### src/rtl/led_event_pkg.sv
// Shared state encoding and default timing for the LED event driver.
package led_event_pkg;

  typedef enum logic [1:0] {
    IDLE,
    ON,
    GAP
  } state_t;

  localparam int unsigned CLOCK_FREQ_HZ       = 50_000_000;
  localparam int unsigned DEFAULT_ON_CYCLES   = CLOCK_FREQ_HZ / 2;
  localparam int unsigned DEFAULT_GAP_CYCLES  = CLOCK_FREQ_HZ / 4;
  localparam int unsigned DEFAULT_MAX_PENDING = 7;

endpackage

### src/rtl/cycle_timer.sv
// Loadable down-counter; expired pulses for one cycle when a loaded count runs out.
module cycle_timer #(
  parameter int unsigned WIDTH = 8
) (
  input  logic             clock,
  input  logic             reset,
  input  logic             load,
  input  logic [WIDTH-1:0] value,
  output logic             expired
);

  logic [WIDTH-1:0] count;
  logic             running;

  // The loaded value is the number of cycles minus one, so the full
  // duration fits in WIDTH bits and the counter never wraps.
  always_ff @(posedge clock or posedge reset) begin
    if (reset) begin
      count   <= '0;
      running <= 1'b0;
    end else if (load) begin
      count   <= value;
      running <= 1'b1;
    end else if (running) begin
      if (count == '0) running <= 1'b0;
      else             count   <= count - WIDTH'(1);
    end
  end

  assign expired = running && (count == '0);

endmodule

### src/rtl/led_event_driver.sv
// Queues single-cycle events and plays each one out as a fixed LED pulse followed by a forced gap.
module led_event_driver
  import led_event_pkg::*;
#(
  parameter int unsigned ON_CYCLES   = DEFAULT_ON_CYCLES,
  parameter int unsigned GAP_CYCLES  = DEFAULT_GAP_CYCLES,
  parameter int unsigned MAX_PENDING = DEFAULT_MAX_PENDING
) (
  input  logic                               clock,
  input  logic                               reset,
  input  logic                               event_pulse,
  input  logic                               enable,
  input  logic                               overflow_clear,
  output logic                               led,
  output logic                               busy,
  output logic [$clog2(MAX_PENDING+1)-1:0]   pending,
  output logic                               overflow
);

  localparam int unsigned MAX_CYCLES = (ON_CYCLES > GAP_CYCLES) ? ON_CYCLES : GAP_CYCLES;
  localparam int unsigned TW         = (MAX_CYCLES > 1) ? $clog2(MAX_CYCLES) : 1;
  localparam int unsigned PW         = $clog2(MAX_PENDING + 1);
  localparam logic [TW-1:0] ON_LOAD  = TW'(ON_CYCLES - 1);
  localparam logic [TW-1:0] GAP_LOAD = TW'(GAP_CYCLES - 1);

  state_t          state, state_d;
  logic            led_d, busy_d, overflow_d;
  logic [PW-1:0]   pending_d, pending_after;
  logic            timer_load, timer_expired, dequeue, accept;
  logic [TW-1:0]   timer_value;

  cycle_timer #(.WIDTH(TW)) u_timer (
    .clock   (clock),
    .reset   (reset),
    .load    (timer_load),
    .value   (timer_value),
    .expired (timer_expired)
  );

  always_comb begin
    state_d     = state;
    led_d       = led;
    busy_d      = busy;
    timer_load  = 1'b0;
    timer_value = '0;
    dequeue     = 1'b0;
    accept      = event_pulse && enable;

    case (state)
      IDLE: if (pending != '0) begin
        state_d = ON; led_d = 1'b1; busy_d = 1'b1; dequeue = 1'b1;
        timer_load = 1'b1; timer_value = ON_LOAD;
      end
      ON: if (timer_expired) begin
        state_d = GAP; led_d = 1'b0;
        timer_load = 1'b1; timer_value = GAP_LOAD;
      end
      GAP: if (timer_expired) begin
        if (pending != '0) begin
          state_d = ON; led_d = 1'b1; dequeue = 1'b1;
          timer_load = 1'b1; timer_value = ON_LOAD;
        end else begin
          state_d = IDLE; busy_d = 1'b0;
        end
      end
      default: begin
        state_d = IDLE; led_d = 1'b0; busy_d = 1'b0;
      end
    endcase

    // The full check sees the queue after any same-edge dequeue, so a
    // simultaneous start and new event leaves pending unchanged.
    pending_after = pending - PW'(dequeue);
    pending_d     = pending_after;
    overflow_d    = overflow && !overflow_clear;
    if (accept) begin
      if (pending_after == PW'(MAX_PENDING)) overflow_d = 1'b1;
      else                                   pending_d  = pending_after + PW'(1);
    end
  end

  always_ff @(posedge clock or posedge reset) begin
    if (reset) begin
      state    <= IDLE;
      led      <= 1'b0;
      busy     <= 1'b0;
      pending  <= '0;
      overflow <= 1'b0;
    end else begin
      state    <= state_d;
      led      <= led_d;
      busy     <= busy_d;
      pending  <= pending_d;
      overflow <= overflow_d;
    end
  end

endmodule

### config.mk
export PLATFORM = ihp-sg13g2
export DESIGN_NAME = led_event_driver
export DESIGN_NICKNAME = d
export VERILOG_FILES = /design/src/rtl/led_event_pkg.sv /design/src/rtl/cycle_timer.sv /design/src/rtl/led_event_driver.sv
export SDC_FILE = /design/constraint.sdc
export NUM_CORES = 1
export LEC_CHECK = 0
export ABC_AREA = 0
export BUFFER_PORTS_ARGS = -buffer_cell sg13g2_buf_1
export CORE_MARGIN = 20
export CORE_UTILIZATION = 55
export DETAILED_ROUTE_END_ITERATION = 10
export PLACE_DENSITY = 0.72
export SKIP_CTS_REPAIR_TIMING = 1
export SLEW_MARGIN = 30
export SYNTH_ARGS = -nofsm -noshare
export SYNTH_HDL_FRONTEND = slang
export SYNTH_HIERARCHICAL = 1
export SYNTH_SLANG_ARGS = --single-unit
### constraint.sdc
create_clock -name clock -period 2.91 [get_ports clock]
set_input_delay 0.4365 -clock clock [delete_from_list [all_inputs] [get_ports clock]]
set_output_delay 0.4365 -clock clock [all_outputs]
set_load 0.02 [all_outputs]
==> summary.md, run 1 <==
| Metric | Value |
|---|---|
| Status | complete, no violations |
| Pins over their fanout limit | 0 |
| RR Endpoint | u_timer/count[6] |
| Design area | 0.00402 mm2 |
| I/O pins | 11 |
| Hold Path Class | register to register |
| Starting Density | 57.4% |
| Die Area | 0.0149 mm2 |
| Tap Count | 0 |
| RSZ-0062 raised after global routing | no |
| Top-count cell post-synth | dfrbpq_1 |
| Row cnt | 21 |
| Yosys top cell area share | 44.8% |
| Critical-path maximum fanout | 8 |
| Share of post-route cells with drive strength above 1 | 6.91% |
| GRT overflow | 0 |
| DRC viols | 0 |
| Die height | 122 um |
| Sink of the worst hold path | busy |
| Final setup vio count | 0 |
| Hpwl dp | 4540 um |
| Crit Path Class | register to register |
| Synth area leader | dfrbpq_1 |
| DRT Metal2 WL | 3250 um |
| Final GP Congestion | 0.513 |
| CTS buffer count | 9 |
| Largest net degree at the start of global routing | 9 |
| Via/cell ratio | 6.57 |
| Leak | 165 nW |
| Worst EP required | 3.01 ns |
| Fin. max-slew vios | 0 |
| Worst slew pin tran | 0.436 ns |
| Synth cell count leaders | 34 x dfrbpq_1, 28 x o21ai_1, 23 x nand2_1 |
| WP data arrival | 2.45 ns |
| Critical path endpoint category | register |
| Minimum clock period | 2.35 ns |
| Starting DRT DRC Count | 107 |
| Worst flop-to-flop path startpoint | u_timer/count[5] |
| Worst skew pair latency | 0.22 ns |
| Number of global-route vias before repair | 1755 |
| Number of antenna-violating nets in the routed design | 0 |
| Critical path's slowest cell | or4_2 |
| Library cells used by synthesis | 36 |
| Max-Cap Viols | 0 |
| Slowest stage delay, CP | 0.29 ns |
| Core area | 0.00648 mm2 |
| Routed WL per cell | 22.4 um |
| Synth Instances | 239 |
| Worst Reg-to-Reg Cells | 13 |
| Setup Skew | 0.00240 ns |
| Buffers on Ports | 10 |
| Area grow syn2layout | 8.20% |
| Syn_area_per_cell | 15.5 um2 |
| Inserted Diodes | 0 |
| Flop2flop setup slack | 0.56 ns |
| Design Power | 1.34 mW |
| Chip width | 122 um |
| Worst hold stages | 2 |
| Synth Warn # | 4 |
| CTS root buf | buf_4 |
| Hold_ws | 0.303 ns |
| Tcrit/Tclk final | 80.7% |
| CTS Sinks | 34 |
| Number of synthesized register bits | 34 |
| Placed cell areas | 0.00386 mm2 |
| Nets | 276 |
| Final hold violation count | 0 |
| Setup TNS | 0 ns |
| Fmax | 0.426 GHz |
| WL Metal3 | 2780 um |
| First-pass DRT Iterations | 4 |
| CTS H-Tree Depth | 3 |
| Most used DFF post-synth | dfrbpq_1 |
| PwrDens | 334 mW/mm2 |
| Top cells by area, synth | dfrbpq_1 45%, o21ai_1 6.8%, nand2_1 4.5%, nor4_1 3.8%, xnor2_1 3.5% |
| Worst VDD drop | 2.14 mV |
| Hold Path Origin | busy |
| Most used cell, CP | buf_1 |
| Critical path cell sequence | or4_1, or4_2, or2_2, nor2_1, nor2b_2, nor3_1, buf_1, or2_1, buf_1, buf_1, buf_1, or4_2, nand3_1 |
| Via count | 1806 |
| Slew HR | 82.6% |
| First-pass GRT wire length | 10200 um |
| Reg clk slew, reported paths | 0.04 ns |
| Sequential-to-total area share from yosys stat | 44.8% |
| Wire length on Metal4 | 128 um |
| Post-synthesis cell area | 0.00372 mm2 |
| Worst Setup Start Kind | register |
| CTS tree | done |
| Final WL | 6170 um |
| Tot GR Track Use | 6.27% |
| Antenna violations before repair | 0 |
| Clk buf depth | 2 |
[cell families after synthesis]
group | after synthesis | share of synthesized area [%]
xor gates and xnor gates | 12 | 4.69
DFF | 34 | 44.8
other | 1 | 0.195
AOI/OAI and AO/OA | 51 | 13.8
muxes | 4 | 1.95
buffers and inverters | 23 | 4.15
and+or+nand+nor | 114 | 30.4
[power by group]
group	internal (mW)	switching, mW	total (mW)
sequential	0.772	0.0873	0.859
combinational	0.117	0.131	0.248
clock	0.119	0.116	0.235
[layout by cell type, fill, tap and decap left out, types with 3 or more instances in the layout]
cell type and n:
or4_1 7, nor2b_1 6, xor2_1 3, tielo 4, nand2_1 23, or2_1 5
inv_1 19, buf_4 9, a221oi_1 3, dfrbpq_1 34, o21ai_1 28, nor4_1 13
xnor2_1 9, nand3_1 12, nor3_1 14, nor2_1 10, a22oi_1 4, a21oi_1 9
or3_1 3, buf_1 27, nand2b_1 3, a21o_1 6, nand4_1 5, mux2_1 4
[flip-flops by register name, summed over array words and instances, names as in the netlist]
register,flops
led,1
busy,1
u_timer/count,25
state,2
overflow,1
u_timer/running,1
pending,3
[worst max-delay path: cells and delay by family, from the launching register on]
kind          cells  cell delay (ns)
simple gates      9             1.39
buf+inv           4             0.60
flops             1             0.23
[layer usage]
metal	part of all wire, %	track usage (%)
Metal2	53	15.5
Metal3	45	10.2
Metal5	0.049	0
Metal4	2.1	0
[layout make-up]
type,instances,area (um2)
clock buffers,9,131
repair buffers,27,196
inverters,14,78.0
fillers,368,2460
multi-input cells,181,1890
flip-flops and latches,34,1670
tie cells,4,29.0
clock inverters,6,32.7
[worst max path at each step]
stage | startpoint | endpoint | slack [ns] | depth (start not counted)
2_1_floorplan | u_timer/count[5] | u_timer/count[23] | 0.54 | 11
3_3_place_gp | u_timer/count[5] | u_timer/count[1] | 0.65 | 13
3_5_place_dp | u_timer/count[5] | u_timer/count[6] | 0.59 | 13
4_1_cts | u_timer/count[5] | u_timer/count[6] | 0.58 | 13
5_1_grt | u_timer/count[0] | u_timer/count[2] | 0.34 | 13
6_report | u_timer/count[5] | u_timer/count[6] | 0.56 | 13
[through the flow]
step	util, %	std cells	worst slack (ns)
finish	62.1	275	0.561
global route	62.1	275	0.339
CTS	62.1	275	0.579
detailed placement	59.6	260	0.593
global placement	59.6	260	0.652
floorplan	-	242	0.540
No activity file was read; power rests on OpenSTA's default activity.
==> run 2: changes to the inputs <==
ABC_AREA = 1   (was 0)
PLACE_DENSITY = 0.71   (was 0.72)
clock period = 2.3 ns   (was 2.91 ns; I/O delays follow)
==> run 2 against run 1 <==
Synthesized cell count up 30%. Sequential share of layout area down 7.3 points. First-iteration DRC count down 32%. Clock power up 29%. Via count up 18%. Final cell count up 39%. Sequential power down 11%. Flip-flop and latch count unchanged. Area after synthesis up 6.2%. Utilization up 11 points. Clock-buffer cell count up 1. Non-clock buffer count up 38. Critical endpoint is now u_timer/count[9]. Largest cell class unchanged.
==> summary.md, run 2 <==
| Metric | Value |
|---|---|
| RR Endpoint | u_timer/count[9] |
| Largest registers | u_timer/count x25, pending x3, state x2 |
| Worst slew pin tran | 0.332 ns (-0.103 ns) |
| Nets | 383 (+39%) |
| Hold Path Origin | overflow_clear |
| Share of post-route cells with drive strength above 1 | 16.7% (+9.8 points) |
| Leak | 142 nW (-14%) |
| Largest Register | u_timer/count |
| Die Area | 0.0156 mm2 (+4.2%) |
| Inserted Diodes | 0 (unchanged) |
| Wire length on Metal4 | 136 um (+6.3%) |
| Placed cell areas | 0.00436 mm2 (+13%) |
| Area grow syn2layout | 24.0% |
| Number of antenna-violating nets in the routed design | 0 (unchanged) |
| Post-synthesis cell area | 0.00395 mm2 (+6.2%) |
| Utilization after layout | 73.0% (+11 points) |
| Fillers | 340 (-7.6%) |
| Most used DFF post-synth | dfrbpq_1 |
| Most frequent cells in the layout | 74 x nand2_1, 49 x buf_1, 44 x inv_1 |
| Number of synthesized register bits | 34 (unchanged) |
| Row cnt | 21 (unchanged) |
| First-pass GRT wire length | 11100 um (+8.3%) |
| Final hold violation count | 0 (unchanged) |
| Synth Warn # | 4 (unchanged) |
| WP data arrival | 2.31 ns (-0.14 ns) |
| CTS buffer count | 9 (unchanged) |
| Fmax | 0.455 GHz (+7.0%) |
| Slowest stage delay, CP | 0.19 ns (-0.10 ns) |
| Reg clk slew, reported paths | 0.04 ns (about the same) |
| Starting DRT DRC Count | 73 (-32%) |
| Top cells by area, synth | dfrbpq_1 42%, nand2_1 15%, nand3_1 7.4%, inv_1 5.7%, a21oi_1 4.8% |
| Tcrit/Tclk final | 95.5% (+15 points) |
| Hpwl dp | 4910 um (+8.2%) |
| Via/cell ratio | 5.58 (-15%) |
| Synth cell count leaders | 81 x nand2_1, 41 x inv_1, 34 x dfrbpq_1 |
| Crit Path Class | register to register |
| Die height | 125 um (+2.1%) |
| CTS Sinks | 34 (unchanged) |
| CTS H-Tree Depth | 3 (unchanged) |
| Worst VDD drop | 5.42 mV (+150%) |
| Place WS | -0.00672 ns (-0.599 ns) |
| Buf/Inv on CP | 4 (unchanged) |
| Tot GR Track Use | 6.19% (-0.077 points) |
| Critical-path maximum fanout | 8 (unchanged) |
| Buffers on Ports | 10 (unchanged) |
| Top-count cell post-synth | nand2_1 |
| Design area | 0.00490 mm2 (+22%) |
| Pins over their fanout limit | 0 (unchanged) |
| Worst Reg-to-Reg Cells | 21 (+8) |
| Worst skew pair latency | 0.22 ns (about the same) |
| Number of global-route vias before repair | 2020 (+15%) |
| Setup Skew | 0.00548 ns (+0.00307 ns) |
| Hold Path Class | input port to register |
| Final GP Congestion | 0.490 (-4.5%) |
| Routed WL per cell | 18.1 um (-19%) |
| Flop2flop setup slack | 0.10 ns (-0.46 ns) |
| Fin. max-slew vios | 0 (unchanged) |
| Yosys top cell area share | 42.2% (-2.6 points) |
| CTS tree | done |
| Minimum clock period | 2.20 ns (-0.153 ns) |
| Chip width | 125 um (+2.1%) |
| Starting Density | 58.9% (+1.5 points) |
| Max-Cap Viols | 0 (unchanged) |
| Core area | 0.00671 mm2 (+3.5%) |
| Clk buf depth | 2 (unchanged) |
| Critical path cell sequence | nor2_2, nand4_1, nor3_2, nand4_1, nor3_2, nand4_1, nor3_2, nand3_1, nor2_2, inv_4, nand2_2, nand2_2, nor2_2, inv_2, nand2_2, buf_8, buf_8, a21oi_1, a21oi_1, nand2b_1, nand2_1 |
| Worst Setup Start Kind | register |
| Largest net degree at the start of global routing | 9 (unchanged) |
| Via count | 2136 (+18%) |
| Worst flop-to-flop path startpoint | u_timer/count[0] |
| DRC viols | 0 (unchanged) |
| Final WL | 6950 um (+13%) |
| PwrDens | 225 mW/mm2 (-33%) |
| CTS root buf | buf_4 |
| Slew HR | 86.7% (+4.1 points) |
| Library cells used by synthesis | 28 (-22%) |
| DRT Metal2 WL | 3770 um (+16%) |
| Syn_area_per_cell | 12.7 um2 (-18%) |
| I/O pins | 11 (unchanged) |
| Synth Instances | 310 (+30%) |
| Max FFs per register | 25 (unchanged) |
| First-pass DRT Iterations | 4 (unchanged) |
| Most common cell after layout, fill and taps aside | nand2_1 |
| Sink of the worst hold path | overflow |
| Post-route setup slack | 0.104 ns (-0.457 ns) |
| Sequential-to-total area share from yosys stat | 42.2% (-2.6 points) |
| Delay-heaviest family, CP | simple AND/OR/NAND/NOR gates |
| Worst EP required | 2.41 ns (-0.60 ns) |
| Final setup vio count | 0 (unchanged) |
| RSZ-0062 raised after global routing | yes |
| Critical path endpoint category | register |
| Tap Count | 0 (unchanged) |
| WL Metal3 | 3040 um (+9.5%) |
| Critical path's slowest cell | dfrbpq_2 |
| Worst hold stages | 2 (unchanged) |
| Antenna violations before repair | 0 (unchanged) |
| Status | complete, no violations |
| Synth area leader | dfrbpq_1 |
| GRT overflow | 0 (unchanged) |
==> run 2: worst max-delay path by stage <==
stage,cells after the start,slack (ns),endpoint,start
floorplan,20,-0.26,u_timer/count[19],u_timer/count[1]
global placement,21,0.07,u_timer/count[3],u_timer/count[1]
detailed placement,21,-0.007,u_timer/count[11],u_timer/count[1]
CTS,21,-0.05,u_timer/count[2],u_timer/count[1]
global route,21,-0.12,u_timer/count[2],u_timer/count[0]
finish,21,0.10,u_timer/count[9],u_timer/count[0]
==> run 2: cells by family after synthesis <==
| family | after synthesis | synth area share [%] |
|---|---|---|
| compound gates | 48 | 11.6 |
| xor+xnor | 7 | 2.57 |
| buf+inv | 54 | 8.59 |
| flops | 34 | 42.2 |
| other cells | 1 | 0.184 |
| simple gates | 166 | 34.8 |
==> run 2: power by group <==
part	total (mW)	internal (mW)	switching (mW)
Clock	0.302	0.156	0.147
Sequential	0.761	0.755	0.00567
Combinational	0.0382	0.0124	0.0258
Total	1.10	0.923	0.178
==> run 2: final cells by class <==
cell class	instances	area (um2)	area share [%]
multi-input cells	221	2020	41.3
flip-flops and latches	34	1670	34.1
repair buffers	65	751	15.3
inverters	43	254	5.19
clock buffers	10	138	2.82
clock inverters	6	32.7	0.667
tie cells	4	29.0	0.593
==> run 2: metrics by stage <==
stage,total power [mW],std cells,setup TNS [ns],hold slack [ns]
global placement,0.806,354,0,0.279
CTS,1.11,370,-0.183,0.254
global route,1.14,383,-2.15,0.244
finish,1.10,383,0,0.265
detailed placement,0.807,354,-0.0187,0.282
floorplan,0.795,313,-5.88,0.276
==> run 2: routing by layer <==
layer	GRT usage (%)	part of all wire, %
Metal5	0	0
Metal4	0	2.0
Metal3	10.1	44
Metal2	15.3	54
==> run 3: changes to the inputs <==
CORE_MARGIN = default   (was 20)
==> run 3 against run 2 <==
Clock skew grew 0.00092 ns. Global-route usage grew 0.56 points. Routed wire length shrank 3.2%. Worst setup slack lost 0.0082 ns. Sequential share of layout area grew 0.43 points. Critical path depth shrank 1. Final cell count shrank 0.52%. First-iteration DRC count shrank 11%.
==> summary.md, run 3 (synthesis results as in run 2) <==
| Metric | Value |
|---|---|
| Status | complete, no violations |
| Buffers on Ports | 10 (unchanged) |
| First-pass DRT Iterations | 4 (unchanged) |
| Largest Register | u_timer/count |
| Worst Setup Start Kind | register |
| Critical path endpoint category | register |
| Die height | 120 um (-4.0%) |
| Worst slew pin tran | 0.318 ns (-0.0141 ns) |
| Design area | 0.00484 mm2 (-1.3%) |
| Number of global-route vias before repair | 2016 (-0.20%) |
| CTS Sinks | 34 (unchanged) |
| Number of antenna-violating nets in the routed design | 0 (unchanged) |
| Largest registers | u_timer/count x25, pending x3, state x2 |
| Utilization after layout | 69.2% (-3.8 points) |
| Leak | 162 nW (+14%) |
| Core area | 0.00699 mm2 (+4.2%) |
| Starting Density | 56.5% (-2.4 points) |
| CTS buffer count | 9 (unchanged) |
| Hold Path Class | input port to register |
| Die Area | 0.0143 mm2 (-7.9%) |
| Antenna violations before repair | 0 (unchanged) |
| Slew HR | 87.3% (+0.56 points) |
| Max-Cap Viols | 0 (unchanged) |
| Crit Path Class | register to register |
| Chip width | 120 um (-4.0%) |
| Final setup vio count | 0 (unchanged) |
| Via/cell ratio | 5.60 (+0.48%) |
| Row cnt | 22 (+4.8%) |
| Minimum clock period | 2.20 ns (+0.00824 ns) |
| Worst hold stages | 2 (unchanged) |
| Critical-path maximum fanout | 8 (unchanged) |
| Setup TNS | 0 ns (unchanged) |
| Largest net degree at the start of global routing | 9 (unchanged) |
| DRC viols | 0 (unchanged) |
| CP Launch Point | u_timer/count[0] |
| Setup Skew | 0.00639 ns (+0.000915 ns) |
| Routed WL per cell | 17.7 um (-2.7%) |
| Final GP Congestion | 0.482 (-1.7%) |
| Worst Reg-to-Reg Cells | 20 (-4.8%) |
| Worst EP required | 2.40 ns (about the same) |
| Pins over their fanout limit | 0 (unchanged) |
| Worst flop-to-flop path startpoint | u_timer/count[0] |
| CTS H-Tree Depth | 3 (unchanged) |
| Final WL | 6730 um (-3.2%) |
| I/O pins | 11 (unchanged) |
| Most frequent cells in the layout | 72 x nand2_1, 46 x buf_1, 45 x inv_1 |
| Fmax | 0.454 GHz (-0.37%) |
| Most common cell after layout, fill and taps aside | nand2_1 |
| Worst skew pair latency | 0.22 ns (about the same) |
| Starting DRT DRC Count | 65 (-11%) |
| Max FFs per register | 25 (unchanged) |
| Hpwl dp | 4960 um (+0.93%) |
| GRT overflow | 0 (unchanged) |
| Share of post-route cells with drive strength above 1 | 17.3% (+0.61 points) |
| Hold Path Origin | overflow_clear |
| RSZ-0062 raised after global routing | yes |
| Reg clk slew, reported paths | 0.04 ns (about the same) |
| CTS tree | done |
| Tap Count | 0 (unchanged) |
| Area grow syn2layout | 22.5% |
| First-pass GRT wire length | 11000 um (about the same) |
| Final hold violation count | 0 (unchanged) |
| PwrDens | 227 mW/mm2 (+1.1%) |
| CTS root buf | buf_4 |
| Fillers | 367 (+7.9%) |
| Clk buf depth | 2 (unchanged) |
| Nets | 381 (-0.52%) |
| Inserted Diodes | 0 (unchanged) |
| Design Power | 1.10 mW (-0.17%) |
| Via count | 2135 (-0.047%) |
| Tcrit/Tclk final | 95.8% (+0.36 points) |
| Worst VDD drop | 5.22 mV (-3.7%) |
| Placed cell areas | 0.00434 mm2 (-0.50%) |
| Fin. max-slew vios | 0 (unchanged) |
| WP data arrival | 2.31 ns (about the same) |
| Tot GR Track Use | 6.75% (+0.56 points) |
-- run 3: layout make-up --
cell class | instances | area [um2] | area share, %
Timing Repair Buffer | 63 | 695 | 14.4
Clock inverter | 6 | 32.7 | 0.675
Inverter | 43 | 249 | 5.14
Tie cell | 4 | 29.0 | 0.600
Clock buffer | 10 | 138 | 2.85
Sequential cell | 34 | 1670 | 34.5
Multi-Input combinational cell | 221 | 2020 | 41.8
-- run 3: layer usage --
| metal | wire length [um] | up-vias | track usage, % |
|---|---|---|---|
| Metal5 | 0 | - | 0 |
| Metal2 | 3710 | 931 | 17.3 |
| Metal1 | - | 1158 | - |
| Metal3 | 2810 | 46 | 10.5 |
| Metal4 | 206 | 0 | 0 |
-- run 3: metrics by stage --
step | worst slack [ns] | hold WS (ns) | cells
after CTS | -0.0523 | 0.255 | 368
after floorplan | -0.257 | 0.276 | 313
after global placement | 0.0817 | 0.281 | 352
after detailed placement | -0.0351 | 0.286 | 352
final | 0.0961 | 0.267 | 381
after global routing | -0.0897 | 0.241 | 381
-- run 3: report_power, final --
group	switching, mW	total [mW]	internal, mW
registers	0.00538	0.761	0.755
logic	0.0257	0.0383	0.0126
clock network	0.145	0.301	0.156
-- run 3: worst paths after layout --
kind,slack [ns],end
min in group asynchronous,0.47,u_timer/count[16]
worst min-delay path,0.27,overflow
worst min register to register,0.30,overflow
worst max register to register,0.1,u_timer/count[4]
max in group asynchronous,1.32,u_timer/count[18]
worst max-delay path,0.1,u_timer/count[4]
-- run 3: critical path, stage by stage, from the launching register on --
cell and delay [ns]:
dfrbpq_2 0.19, nor2_2 0.07, nand4_1 0.17, nor3_2 0.11, nand4_1 0.15, nor3_2 0.11, nand4_1 0.17, nor3_2 0.11
nand3_1 0.13, nor2_2 0.11, inv_4 0.05, nand2_2 0.04, nand2_2 0.06, nor2_2 0.07, inv_2 0.05, nand2_2 0.11
inv_4 0.07, nand2_2 0.10, buf_8 0.11, nand2b_1 0.07, nand2_1 0.04
